<file path="src/rtl/fetch_ctrl.sv">
// Instruction-fetch sequencer: owns the fetch PC, queues {word, pc} pairs in a small FIFO
// and hands them to decode over valid/ready; redirects flush the queue and retarget the PC.
module fetch_ctrl #(
  parameter int AddressWidth = 10,
  parameter int ResetPc      = 0,
  parameter int QueueDepth   = 2
) (
  input  logic                    clk_i,
  input  logic                    rst_i,
  input  logic                    fetch_en_i,
  output logic [AddressWidth-1:0] imem_addr_o,
  input  logic [31:0]             imem_data_i,
  input  logic                    redirect_i,
  input  logic [AddressWidth-1:0] redirect_pc_i,
  output logic                    instr_valid_o,
  input  logic                    instr_ready_i,
  output logic [31:0]             instr_o,
  output logic [AddressWidth-1:0] instr_pc_o,
  output logic                    misalign_o
);

  localparam int CW = $clog2(QueueDepth + 1);
  localparam int PW = $clog2(QueueDepth);
  localparam logic [CW-1:0] DepthC  = CW'(QueueDepth);
  localparam logic [PW-1:0] LastPtr = PW'(QueueDepth - 1);

  typedef enum logic {IDLE, RUN} state_e;

  state_e                  state_q, state_d;
  logic [AddressWidth-1:0] fetch_pc_q, fetch_pc_d;
  logic [CW-1:0]           count_q, count_d;
  logic [PW-1:0]           rd_ptr_q, rd_ptr_d;
  logic [PW-1:0]           wr_ptr_q, wr_ptr_d;
  logic                    misalign_q, misalign_d;
  logic [31:0]             data_q [QueueDepth];
  logic [31:0]             data_d [QueueDepth];
  logic [AddressWidth-1:0] pc_q   [QueueDepth];
  logic [AddressWidth-1:0] pc_d   [QueueDepth];

  logic enq, deq;

  function automatic logic [PW-1:0] next_ptr(input logic [PW-1:0] p);
    next_ptr = (p == LastPtr) ? '0 : p + PW'(1);
  endfunction

  assign imem_addr_o   = fetch_pc_q;
  assign instr_valid_o = (count_q != '0);
  assign instr_o       = data_q[rd_ptr_q];
  assign instr_pc_o    = pc_q[rd_ptr_q];
  assign misalign_o    = misalign_q;

  assign deq = instr_valid_o & instr_ready_i;
  // A full queue still accepts when the head leaves in the same cycle.
  assign enq = (state_q == RUN) & ~redirect_i & ((count_q < DepthC) | deq);

  always_comb begin
    state_d    = state_q;
    fetch_pc_d = fetch_pc_q;
    count_d    = count_q;
    rd_ptr_d   = rd_ptr_q;
    wr_ptr_d   = wr_ptr_q;
    misalign_d = 1'b0;
    data_d     = data_q;
    pc_d       = pc_q;

    case (state_q)
      IDLE:    if (fetch_en_i)  state_d = RUN;
      RUN:     if (!fetch_en_i) state_d = IDLE;
      default: state_d = IDLE;
    endcase

    if (redirect_i) begin
      // Flush drops everything queued, including an entry consumed this cycle.
      count_d    = '0;
      rd_ptr_d   = '0;
      wr_ptr_d   = '0;
      fetch_pc_d = {redirect_pc_i[AddressWidth-1:2], 2'b00};
      misalign_d = |redirect_pc_i[1:0];
    end else begin
      if (enq) begin
        data_d[wr_ptr_q] = imem_data_i;
        pc_d[wr_ptr_q]   = fetch_pc_q;
        wr_ptr_d         = next_ptr(wr_ptr_q);
        fetch_pc_d       = fetch_pc_q + AddressWidth'(4);
      end
      if (deq) rd_ptr_d = next_ptr(rd_ptr_q);
      case ({enq, deq})
        2'b10:   count_d = count_q + CW'(1);
        2'b01:   count_d = count_q - CW'(1);
        default: count_d = count_q;
      endcase
    end
  end

  always_ff @(posedge clk_i) begin
    if (rst_i) begin
      state_q    <= IDLE;
      fetch_pc_q <= AddressWidth'(ResetPc);
      count_q    <= '0;
      rd_ptr_q   <= '0;
      wr_ptr_q   <= '0;
      misalign_q <= 1'b0;
      for (int i = 0; i < QueueDepth; i++) begin
        data_q[i] <= '0;
        pc_q[i]   <= '0;
      end
    end else begin
      state_q    <= state_d;
      fetch_pc_q <= fetch_pc_d;
      count_q    <= count_d;
      rd_ptr_q   <= rd_ptr_d;
      wr_ptr_q   <= wr_ptr_d;
      misalign_q <= misalign_d;
      data_q     <= data_d;
      pc_q       <= pc_d;
    end
  end

endmodule
</file>
<file path="config.mk">
export PLATFORM = ihp-sg13g2
export DESIGN_NAME = fetch_ctrl
export DESIGN_NICKNAME = d
export VERILOG_FILES = /design/src/rtl/fetch_ctrl.sv
export SDC_FILE = /design/constraint.sdc
export NUM_CORES = 1
export LEC_CHECK = 0
export BUFFER_PORTS_ARGS = -buffer_cell sg13g2_buf_2
export CAP_MARGIN = 20
export CORE_ASPECT_RATIO = 0.7
export CORE_UTILIZATION = 56
export DETAILED_ROUTE_END_ITERATION = 12
export GPL_ROUTABILITY_DRIVEN = 0
export PLACE_DENSITY = 0.91
export SETUP_SLACK_MARGIN = 0.2
export SKIP_LAST_GASP = 1
export SYNTH_ARGS = -nofsm -noshare
export SYNTH_HDL_FRONTEND = slang
export SYNTH_SLANG_ARGS = --single-unit
</file>
<file path="constraint.sdc">
create_clock -name clk_i -period 1.4 [get_ports clk_i]
set_input_delay 0.28 -clock clk_i [delete_from_list [all_inputs] [get_ports clk_i]]
set_output_delay 0.28 -clock clk_i [all_outputs]
set_load 0.02 [all_outputs]
</file>
[Word level (Yosys, flattened, before mapping)]
Index checks and enable logic that the tools add are counted.
Cells by class
  magnitude comparators: 4
  mux-type cells: 18
  $add $sub $neg: 5
  div/mod/pow operators: 0
  shift operators: 0
  multipliers: 0
  reduce and logical (&&, ||, !) cells: 8
  bitwise gates (word level): 7
  eq/ne operators: 2
Operators by type and width (count)
  $mux W32: 4
  $bwmux W64: 1
  $mux W10: 6
  $demux W32 S1: 1
  $bwmux W20: 1
  $add A10 B3 Y10 const B: 1
  $demux W10 S1: 1
  $reduce_bool A2 Y1: 3
  $reduce_or A2 Y1: 3
  $ge A2 B2 Y1 const B: 2
  $not A1 Y2: 2
  $pmux W2 S2: 1
  $and A1 B1 Y1: 3
  $mux W1: 3
  $add A1 B1 Y1 const B: 2
  $add A2 B1 Y2 const B: 1
  $eq A2 B1 Y1 const B: 1
  $eq A2 B2 Y1 const B: 1
  $lt A2 B1 Y1 const B: 1
  $lt A2 B2 Y1 const B: 1
  $reduce_and A2 Y1: 1
  $sub A2 B1 Y2 const B: 1
  $logic_and A1 B1 Y1: 1
  $not A1 Y1: 1
  $or A1 B1 Y1: 1
Storage, ports and cells
  memories kept: 0
  bits of input ports: 47
  memory bits (writable): 0
  ROM bits: 0
  flip-flop bits (word level): 100
  logic and storage cells: 55
  bits in latches: 0
  output and inout port bits: 54

[Logic depth before layout (Yosys ltp)]
Gate-level depths: netlist of run 1.
  depth after elaboration: 6
  gate-level depth with buffers: 8
  mapped depth without buffers: 4

[Worst setup path before layout of run 1]
Ideal clock, no wire load.
  path kind: input port to flip-flop
  start: input port redirect_i
  end: register pc_q[14] in the netlist's numbering
  path slack: 0.325 ns
  data arrival time: 0.949 ns
  buffers on the path: 2
  cell stages on the path: 5
  data required time: 1.274 ns
  cell sequence: buf_8 > nor4_2 > buf_8 > nand2_2 > a21oi_2
On the way
  cells in the longest elaborated chain, start to end: 4
Ends and longest elaborated chain
  start: declaration: line 13  | input logic redirect_i,
  $not A1 Y1 (no line) *
  $and A1 B1 Y1 (2 in a row): line 54  | assign enq = (state_q == RUN) & ~redirect_i & ((count_q < DepthC) | deq);
  $reduce_and A2 Y1 (no line) *
  end signal: assignment: line 115  | pc_q <= pc_d;
  end: declaration: line 37  | logic [AddressWidth-1:0] pc_q [QueueDepth];
Mark *: on every way between the ends. The rest lies on a longest branch, timed or not.
A chain may end at the register's enable or synchronous reset.

[Worst setup path in the final report of run 1]
  start: register rd_ptr_q
  end: output port instr_o[15]
On the way
  cells in the longest elaborated chain, start to end: 4
Ends and longest elaborated chain
  start: declaration: line 32  | logic [PW-1:0] rd_ptr_q, rd_ptr_d;
  start signal: assignment: line 111  | rd_ptr_q <= rd_ptr_d;
  $not A1 Y2 (not written as such): line 48  | assign instr_o = data_q[rd_ptr_q];
  $mux W32 (not written as such) (3 in a row): line 48
  end: declaration: line 17  | output logic [31:0] instr_o,
No other way between the ends. The select of a mux whose other input is x is not followed.

==> results of run 1 <==
worst register-to-register path, delay by kind of cell, from the launching register on:
kind,cells,stage delay [ps]
simple gates,2,240
compound gates,1,60
flops,1,270
buf+inv,3,440
kinds of logic after synthesis:
family          after synthesis
buf+inv                      48
mux                          41
simple gates                200
compound gates              100
xor+xnor                      7
other cells                   2
flops                        94
what timing repair did:
item | in CTS | in global routing
setup buffers | 5 | 3
setup endpoints to repair | 61 | 66
hold buffers | 0 | 0
endpoints found under the hold margin | 0 | 0
pin swaps | 0 | 0
gates resized for setup | 10 | 16
final cells by class:
cell class	count	area share, %
clock inverters	2	0.09530
multi-input cells	348	32.16
flip-flops and latches	94	40.36
inverters	3	0.3971
repair buffers	164	14.20
tie cells	98	6.226
clock buffers	17	6.560
state kept, by name, summed over array words and instances, names as in the netlist:
register	count
count_q	2
pc_q	16
misalign_o	1
wr_ptr_q	1
data_q	64
imem_addr_o	8
rd_ptr_q	1
state_q	1
layer usage:
metal | GRT usage, % | routed length, um
Metal2 | 22.61 | 9410
Metal3 | 15.04 | 8100
Metal4 | 0.1888 | 342
Metal5 | 0 | 26
worst paths after layout:
check	from	to	slack, ps	depth (start not counted)
max reg2reg	state_q$_SDFF_PP0_	data_q[45]$_SDFFE_PP0P_	270	6
max	rd_ptr_q$_SDFFE_PP0P_	instr_o[15]	140	4
min reg2reg	pc_q[9]$_SDFFE_PP0P_	pc_q[9]$_SDFFE_PP0P_	300	2
min	fetch_en_i	state_q$_SDFF_PP0_	140	2
layout by cell type (no fill, tap or decap), drive strengths merged, types with 2 or more instances in the layout:
master,instances
nand2b,2
mux2,41
nand4,4
inv,5
nor2b,4
buf,181
tielo,4
xor2,6
and4,2
nand3,7
dfrbpq,94
nand2,168
tiehi,94
nor3,3
a21oi,89
o21ai,10
or4,2
or2,2
nor2,3
through the flow:
step	instance area (um^2)	power [mW]	hold slack (ps)	util, %	worst slack [ps]
after floorplan	9625	3.994	275.0	-	325.4
after global placement	10420	4.116	284.1	67.94	157.0
after detailed placement	10420	4.128	288.4	67.94	109.6
after CTS	11270	6.638	134.8	73.51	124.1
after global routing	11420	6.800	125.5	74.50	103.6
final	11420	6.628	144.9	74.50	143.6
where the power goes:
part | total, mW | switching (mW) | internal (mW)
combinational | 0.374 | 0.224 | 0.150
clock | 2.51 | 0.796 | 1.71
sequential | 3.74 | 0.0375 | 3.71
total | 6.63 | 1.06 | 5.57
==> flow_summary.toml, run 1 <==
[sta]
drv_fanout = 1
fmax_mhz = 795.9
fin_setup_tns_ps = 0
layout_min_cycle_time_ps = 1256
hold_violations = 0
tightest_slew_ps = 194.0
slew_violations = 0
fin_worst_skew_ps = 5.872
setup_viol = 0
max_slew_margin_pct = 92.26
period_share_pct = 89.74
rsz0062_at_grt = "true"

[logic_synthesis]
yosys_register_bits = 94
synth_xor_xnor_area_share_pct = 1.138
synth_top_area_cell = "dfrbpq_1"
synth_commonest_cells = "nand2_1, dfrbpq_1, a21oi_1, mux2_1"
synth-simple-area-share_pct = 19.06
synth_mux_area_share_pct = 8.332
yosysUniqueCellTypes = 34
ys_warn_count = 1
seq_area_frac_synth_pct = 51.58
netlist_area_um2 = 8929
synth_compound_area_share_pct = 12.62
synth_cells = 492
synth_top_area_share_pct = 51.58
synth_most_common_cell = "nand2_1"
synth_comb_area_leader = "simple AND/OR/NAND/NOR gates"
yosys-top-cells-area = "dfrbpq_1, nand2_1, mux2_1"
avgSynthCellArea_um2 = 18.15
synth_flop_cell = "dfrbpq_1"

[job]
drv_cap = 0

[die]
num_rows = 27
core_region_area_um2 = 15330
n_tap_cell = 0
initial_core_util_pct = 58.23
ios = 101
dieArea_um2 = 26150
die_w_um = 185.9
die_h_um = 140.6

[drt]
viasPerCell = 5.382
num_vias = 3907
wire_per_inst_um = 24.63
drt_wl_total_um = 17880
ant_nets = 0
firstDrtPassIters = 4
drt_iter0_markers = 221
drc = 0

[place]
portBuffers = 96
dp_cells = 699
hpwl_um = 13950

[critical_path]
crit_fanout = 8
critical-path-max-stage-delay_ps = 210
cp_slowest_cell = "dfrbpq_2"
crit_family = "buffers and inverters"
worstSetupStartpointType = "register"
path_buf_inv = 3
crit_path_frequent_cell = "buf_8"
critPathArrivalTime_ps = 980
worstSetupPathType = "reg -> out"
worstPathCellList = "buf_8, buf_8, mux2_1, buf_2"
end_kind = "output pin"
crit_required_ps = 1120

[status]
outcome = "finished, violations left"
violations = "fanout limit"

[clock_tree]
root_buffer = "buf_8"
insertion_delay_ps = 300
htreeDepth = 4
cts_tree = "built"
numCtsBuffers = 17
clk_pin_slew_ps = 30
cts_num_sinks = 94
cts.path.max_buffers = 2

[global_route]
grt_pass1_wl_um = 27860
grt_pass1_vias = 4240
track_usage_pct = 9.270
grt-ovfl-total = 0
grt_start_max_net_pins = 17
antenna_found_initial = 0

[layout]
seq_area_um2 = 4610
nFillCells = 619
multi_input_area_um2 = 3674
nets = 773
fin_cells = 726
final_layout_size_suffix_gt1_share_pct = 31.27
area_growth_pct = 27.94
antenna_cells = 0

[power]
powerDensity_nw_per_um2 = 580.2
irDropWorstVdd_v = 0.007863
p_leak_nw = 335.5

[hold_path]
hp-class = "in -> reg"
No activity file was read; power rests on OpenSTA's default activity.
==> run 2: changes to the inputs <==
- BUFFER_PORTS_ARGS: -buffer_cell sg13g2_buf_2 -> not set
- CORE_UTILIZATION: 56 -> 62
- DONT_BUFFER_PORTS: not set -> 1
- PLACE_DENSITY: 0.91 -> 0.9
==> flow_summary.toml, run 2 (synthesis gave the netlist of run 1 again) <==
[critical_path]
worstSetupPathType = "reg -> out"
end_kind = "output pin"
crit_required_ps = 1120
critPathArrivalTime_ps = 910
reg2reg_slack_ps = 230
worstSetupStartpointType = "register"
crit_fanout = 7

[status]
outcome = "finished, violations left"
violations = "fanout limit"

[layout]
final_common_cell = "nand2_1"
final_layout_size_suffix_gt1_share_pct = 25.94
antenna_cells = 0
regMostFlops = "data_q"
nets = 656
final_core_util_pct = 74.45
nFillCells = 563
area_growth_pct = 17.21
layout_common_cells = "nand2_1, tiehi, dfrbpq_1"
largest_register_ffs = 64

[global_route]
antenna_found_initial = 0
grt_start_max_net_pins = 87
grt-ovfl-total = 0
grt_pass1_vias = 3735
grt_pass1_wl_um = 26060
track_usage_pct = 9.629

[sta]
period_share_pct = 85.09
fmax_mhz = 839.4
drv_fanout = 1
setup_viol = 0
hold_violations = 0
tightest_slew_ps = 251.0
max_slew_margin_pct = 89.99
rsz0062_at_grt = "true"
fin_worst_skew_ps = 3.538
slew_violations = 0
fin_setup_tns_ps = 0
layout_min_cycle_time_ps = 1191

[drt]
drc = 0
viasPerCell = 5.841
route.metal4.wl_um = 344
firstDrtPassIters = 6
drt_wl_total_um = 16920
drt_iter0_markers = 210
num_vias = 3557
wire_per_inst_um = 27.78
wl_metal3_um = 7351
wl_metal2_um = 9221
ant_nets = 0

[clock_tree]
clk_pin_slew_ps = 30
insertion_delay_ps = 290
root_buffer = "buf_8"
cts.path.max_buffers = 2
cts_num_sinks = 94
numCtsBuffers = 17
htreeDepth = 4
cts_tree = "built"
hold_buffers = 0

[power]
p_leak_nw = 303.5
powerDensity_nw_per_um2 = 621.8
internal_power_mw = 5.505
power.share.switching_pct = 15.40
clkPwrFrac_pct = 38.7
switchingPower_mw = 1.002
share_seq_of_total_power_pct = 57.6
irDropWorstVdd_v = 0.01458
p_comb_share_pct = 3.7
p_total_mw = 6.508

[place]
hpwl_um = 12550
portBuffers = 0

[hold_path]
hp-class = "in -> reg"

[die]
die_w_um = 178.4
dieArea_um2 = 24160
num_rows = 26
core_region_area_um2 = 14060
die_h_um = 135.4
ios = 101
initial_core_util_pct = 63.51
n_tap_cell = 0

[job]
drv_cap = 0
-- run 2: worst paths after layout --
check	from	endpoint	cells after the start
setup / recovery	rd_ptr_q$_SDFFE_PP0P_	instr_o[31]	3
hold / removal	rst_i	pc_q[15]$_SDFFE_PP0P_	1
setup reg to reg	count_q[1]$_SDFFE_PP0P_	data_q[3]$_SDFFE_PP0P_	6
hold reg to reg	pc_q[2]$_SDFFE_PP0P_	pc_q[2]$_SDFFE_PP0P_	2
-- run 2: final cells by class --
type | instances | area (um^2) | share of cell area (%)
Sequential cell | 94 | 4609 | 44.04
Multi-Input combinational cell | 348 | 3741 | 35.75
Clock buffer | 17 | 749.3 | 7.160
Tie cell | 98 | 711.2 | 6.796
Timing Repair Buffer | 47 | 598.8 | 5.721
Inverter | 3 | 45.36 | 0.4334
Clock inverter | 2 | 10.89 | 0.1040
-- run 2: timing repair --
action	4_1_cts	5_1_grt
cloned	0	0
gates resized for setup	38	20
pin swaps	0	0
setup buffers	2	1
endpoints found under the hold margin	0	0
endpoints found under the setup margin	36	84
-- run 2: power groups by stage --
stage / Clock, mW / Sequential (mW) / Combinational (mW)
2_1_floorplan: 0 / 3.77 / 0.226
5_1_grt: 2.65 / 3.75 / 0.264
4_1_cts: 2.55 / 3.75 / 0.228
6_report: 2.52 / 3.75 / 0.238
3_5_place_dp: 0 / 3.78 / 0.219
3_3_place_gp: 0 / 3.78 / 0.212
-- run 2: worst max-delay path: stages (launching register included) --
cell,delay [ps]
dfrbpq_2,220
buf_16,100
buf_1,70
mux2_1,220
-- run 2: routing by layer --
layer	part of all wire, %	vias to the layer above	global-route usage, %
Metal2	55	1631	24.88
Metal4	2.0	0	0
Metal3	43	82	14.81
Metal1	-	1844	-
Metal5	0	-	0
-- run 2: through the flow --
stage | area (um^2) | worst slack, ps | hold WS (ps) | cells
global route | 10470 | 149.5 | 52.15 | 609
detailed placement | 9419 | 195.8 | 287.7 | 587
finish | 10470 | 208.7 | 52.76 | 609
CTS | 10310 | 184.9 | 62.70 | 608
global placement | 9419 | 251.3 | 283.1 | 587
floorplan | 9625 | 325.4 | 275.0 | 588
==> run 3: changes to the inputs <==
- REMOVE_ABC_BUFFERS: not set -> 1
==> flow_summary.toml, run 3 (synthesis gave the netlist of run 1 again) <==
[status]
outcome = "finished, violations left"
violations = "fanout limit"

[die]
dieArea_um2 = 24160
core_region_area_um2 = 14060
die_h_um = 135.4
n_tap_cell = 0
num_rows = 26
ios = 101
initial_core_util_pct = 63.51
die_w_um = 178.4

[clock_tree]
numCtsBuffers = 17
cts_tree = "built"
clk_pin_slew_ps = 30
cts_num_sinks = 94
cts.path.max_buffers = 2
htreeDepth = 4
insertion_delay_ps = 290
hold_buffers = 0
root_buffer = "buf_8"

[sta]
fin_worst_skew_ps = 9.040
slew_violations = 0
fin_setup_tns_ps = 0
hold_violations = 0
max_slew_margin_pct = 90.34
setup_viol = 0
fmax_mhz = 846.7
layout_min_cycle_time_ps = 1181
drv_fanout = 1
period_share_pct = 84.36
rsz0062_at_grt = "true"
tightest_slew_ps = 242.3

[layout]
final_common_cell = "nand2_1"
final_area_um2 = 10440
largest_register_ffs = 64
layout_common_cells = "nand2_1, tiehi, dfrbpq_1"
antenna_cells = 0
nets = 660
final_layout_size_suffix_gt1_share_pct = 26.43
nFillCells = 596
multi_input_area_um2 = 3725
seq_area_um2 = 4610
area_growth_pct = 16.93
fin_cells = 613
final_core_util_pct = 74.26
regMostFlops = "data_q"

[job]
drv_cap = 0

[place]
portBuffers = 0
dp_cells = 585
hpwl_um = 12730
dpl_cell_area_um2 = 9435

[power]
irDropWorstVdd_v = 0.01149
p_comb_share_pct = 3.7
p_leak_nw = 297.9
share_seq_of_total_power_pct = 57.7
switchingPower_mw = 0.9873
clkPwrFrac_pct = 38.6
power.share.switching_pct = 15.21
internal_power_mw = 5.504
powerDensity_nw_per_um2 = 621.8

[drt]
num_vias = 3577
firstDrtPassIters = 4
drt_wl_total_um = 16920
wl_metal3_um = 7296
ant_nets = 0
drc = 0
route.metal4.wl_um = 476
drt_iter0_markers = 232
wl_metal2_um = 9126
wire_per_inst_um = 27.60
viasPerCell = 5.835

[critical_path]
crit_fanout = 5
critPathArrivalTime_ps = 900
reg2reg_slack_ps = 270
worstSetupStartpointType = "register"
worstSetupPathType = "reg -> out"
end_kind = "output pin"
crit_required_ps = 1120

[global_route]
antenna_found_initial = 0
grt_start_max_net_pins = 87
grt_pass1_vias = 3698
grt-ovfl-total = 0
track_usage_pct = 9.642
grt_pass1_wl_um = 26160

[hold_path]
hp-class = "in -> reg"
## run 3: layer usage
| metal | track usage, % | vias up | part of all wire, % |
|---|---|---|---|
| Metal1 | - | 1848 | - |
| Metal2 | 24.88 | 1630 | 54 |
| Metal3 | 14.74 | 97 | 43 |
| Metal4 | 0.1530 | 2 | 2.8 |
| Metal5 | 0 | - | 0.11 |
## run 3: critical path: stages, from the launching register on
cell,delay [ps]
dfrbpq_2,200
buf_8,90
buf_4,100
mux2_2,220
## run 3: area by class of cell
type	count	area share, %
Tie cell	98	6.813
Clock buffer	17	7.178
Multi-Input combinational cell	348	35.68
Clock inverter	2	0.1043
Inverter	3	0.4345
Timing Repair Buffer	51	5.631
Sequential cell	94	44.16
## run 3: metrics by stage
step / worst slack (ps) / power [mW] / hold slack, ps
after global placement: 195.2 / 3.990 / 281.9
after floorplan: -923.8 / 3.941 / 271.2
after global routing: 187.1 / 6.652 / 48.87
after detailed placement: 156.6 / 3.999 / 290.3
final: 219.0 / 6.492 / 43.82
after CTS: 158.4 / 6.509 / 53.79
## run 3: path summary, 6_finish.rpt
check,from,end,cells after the start
min,rst_i,data_q[63]$_SDFFE_PP0P_,1
max,rd_ptr_q$_SDFFE_PP0P_,instr_o[11],3
min reg2reg,data_q[3]$_SDFFE_PP0P_,data_q[3]$_SDFFE_PP0P_,2
max reg2reg,state_q$_SDFF_PP0_,data_q[46]$_SDFFE_PP0P_,6
## run 3: power groups by stage
stage / clock (mW) / combinational, mW / sequential [mW]
final: 2.51 / 0.241 / 3.74
after global routing: 2.64 / 0.264 / 3.75
after CTS: 2.53 / 0.231 / 3.74
after detailed placement: 0 / 0.223 / 3.78
after global placement: 0 / 0.217 / 3.77
after floorplan: 0 / 0.166 / 3.78
## run 3: repair_timing
| action | CTS | global route |
|---|---|---|
| setup buffers | 6 | 3 |
| resized for setup | 36 | 16 |
| hold endpoints to repair | 0 | 0 |
| pin swaps | 0 | 1 |
| setup endpoints to repair | 66 | 39 |
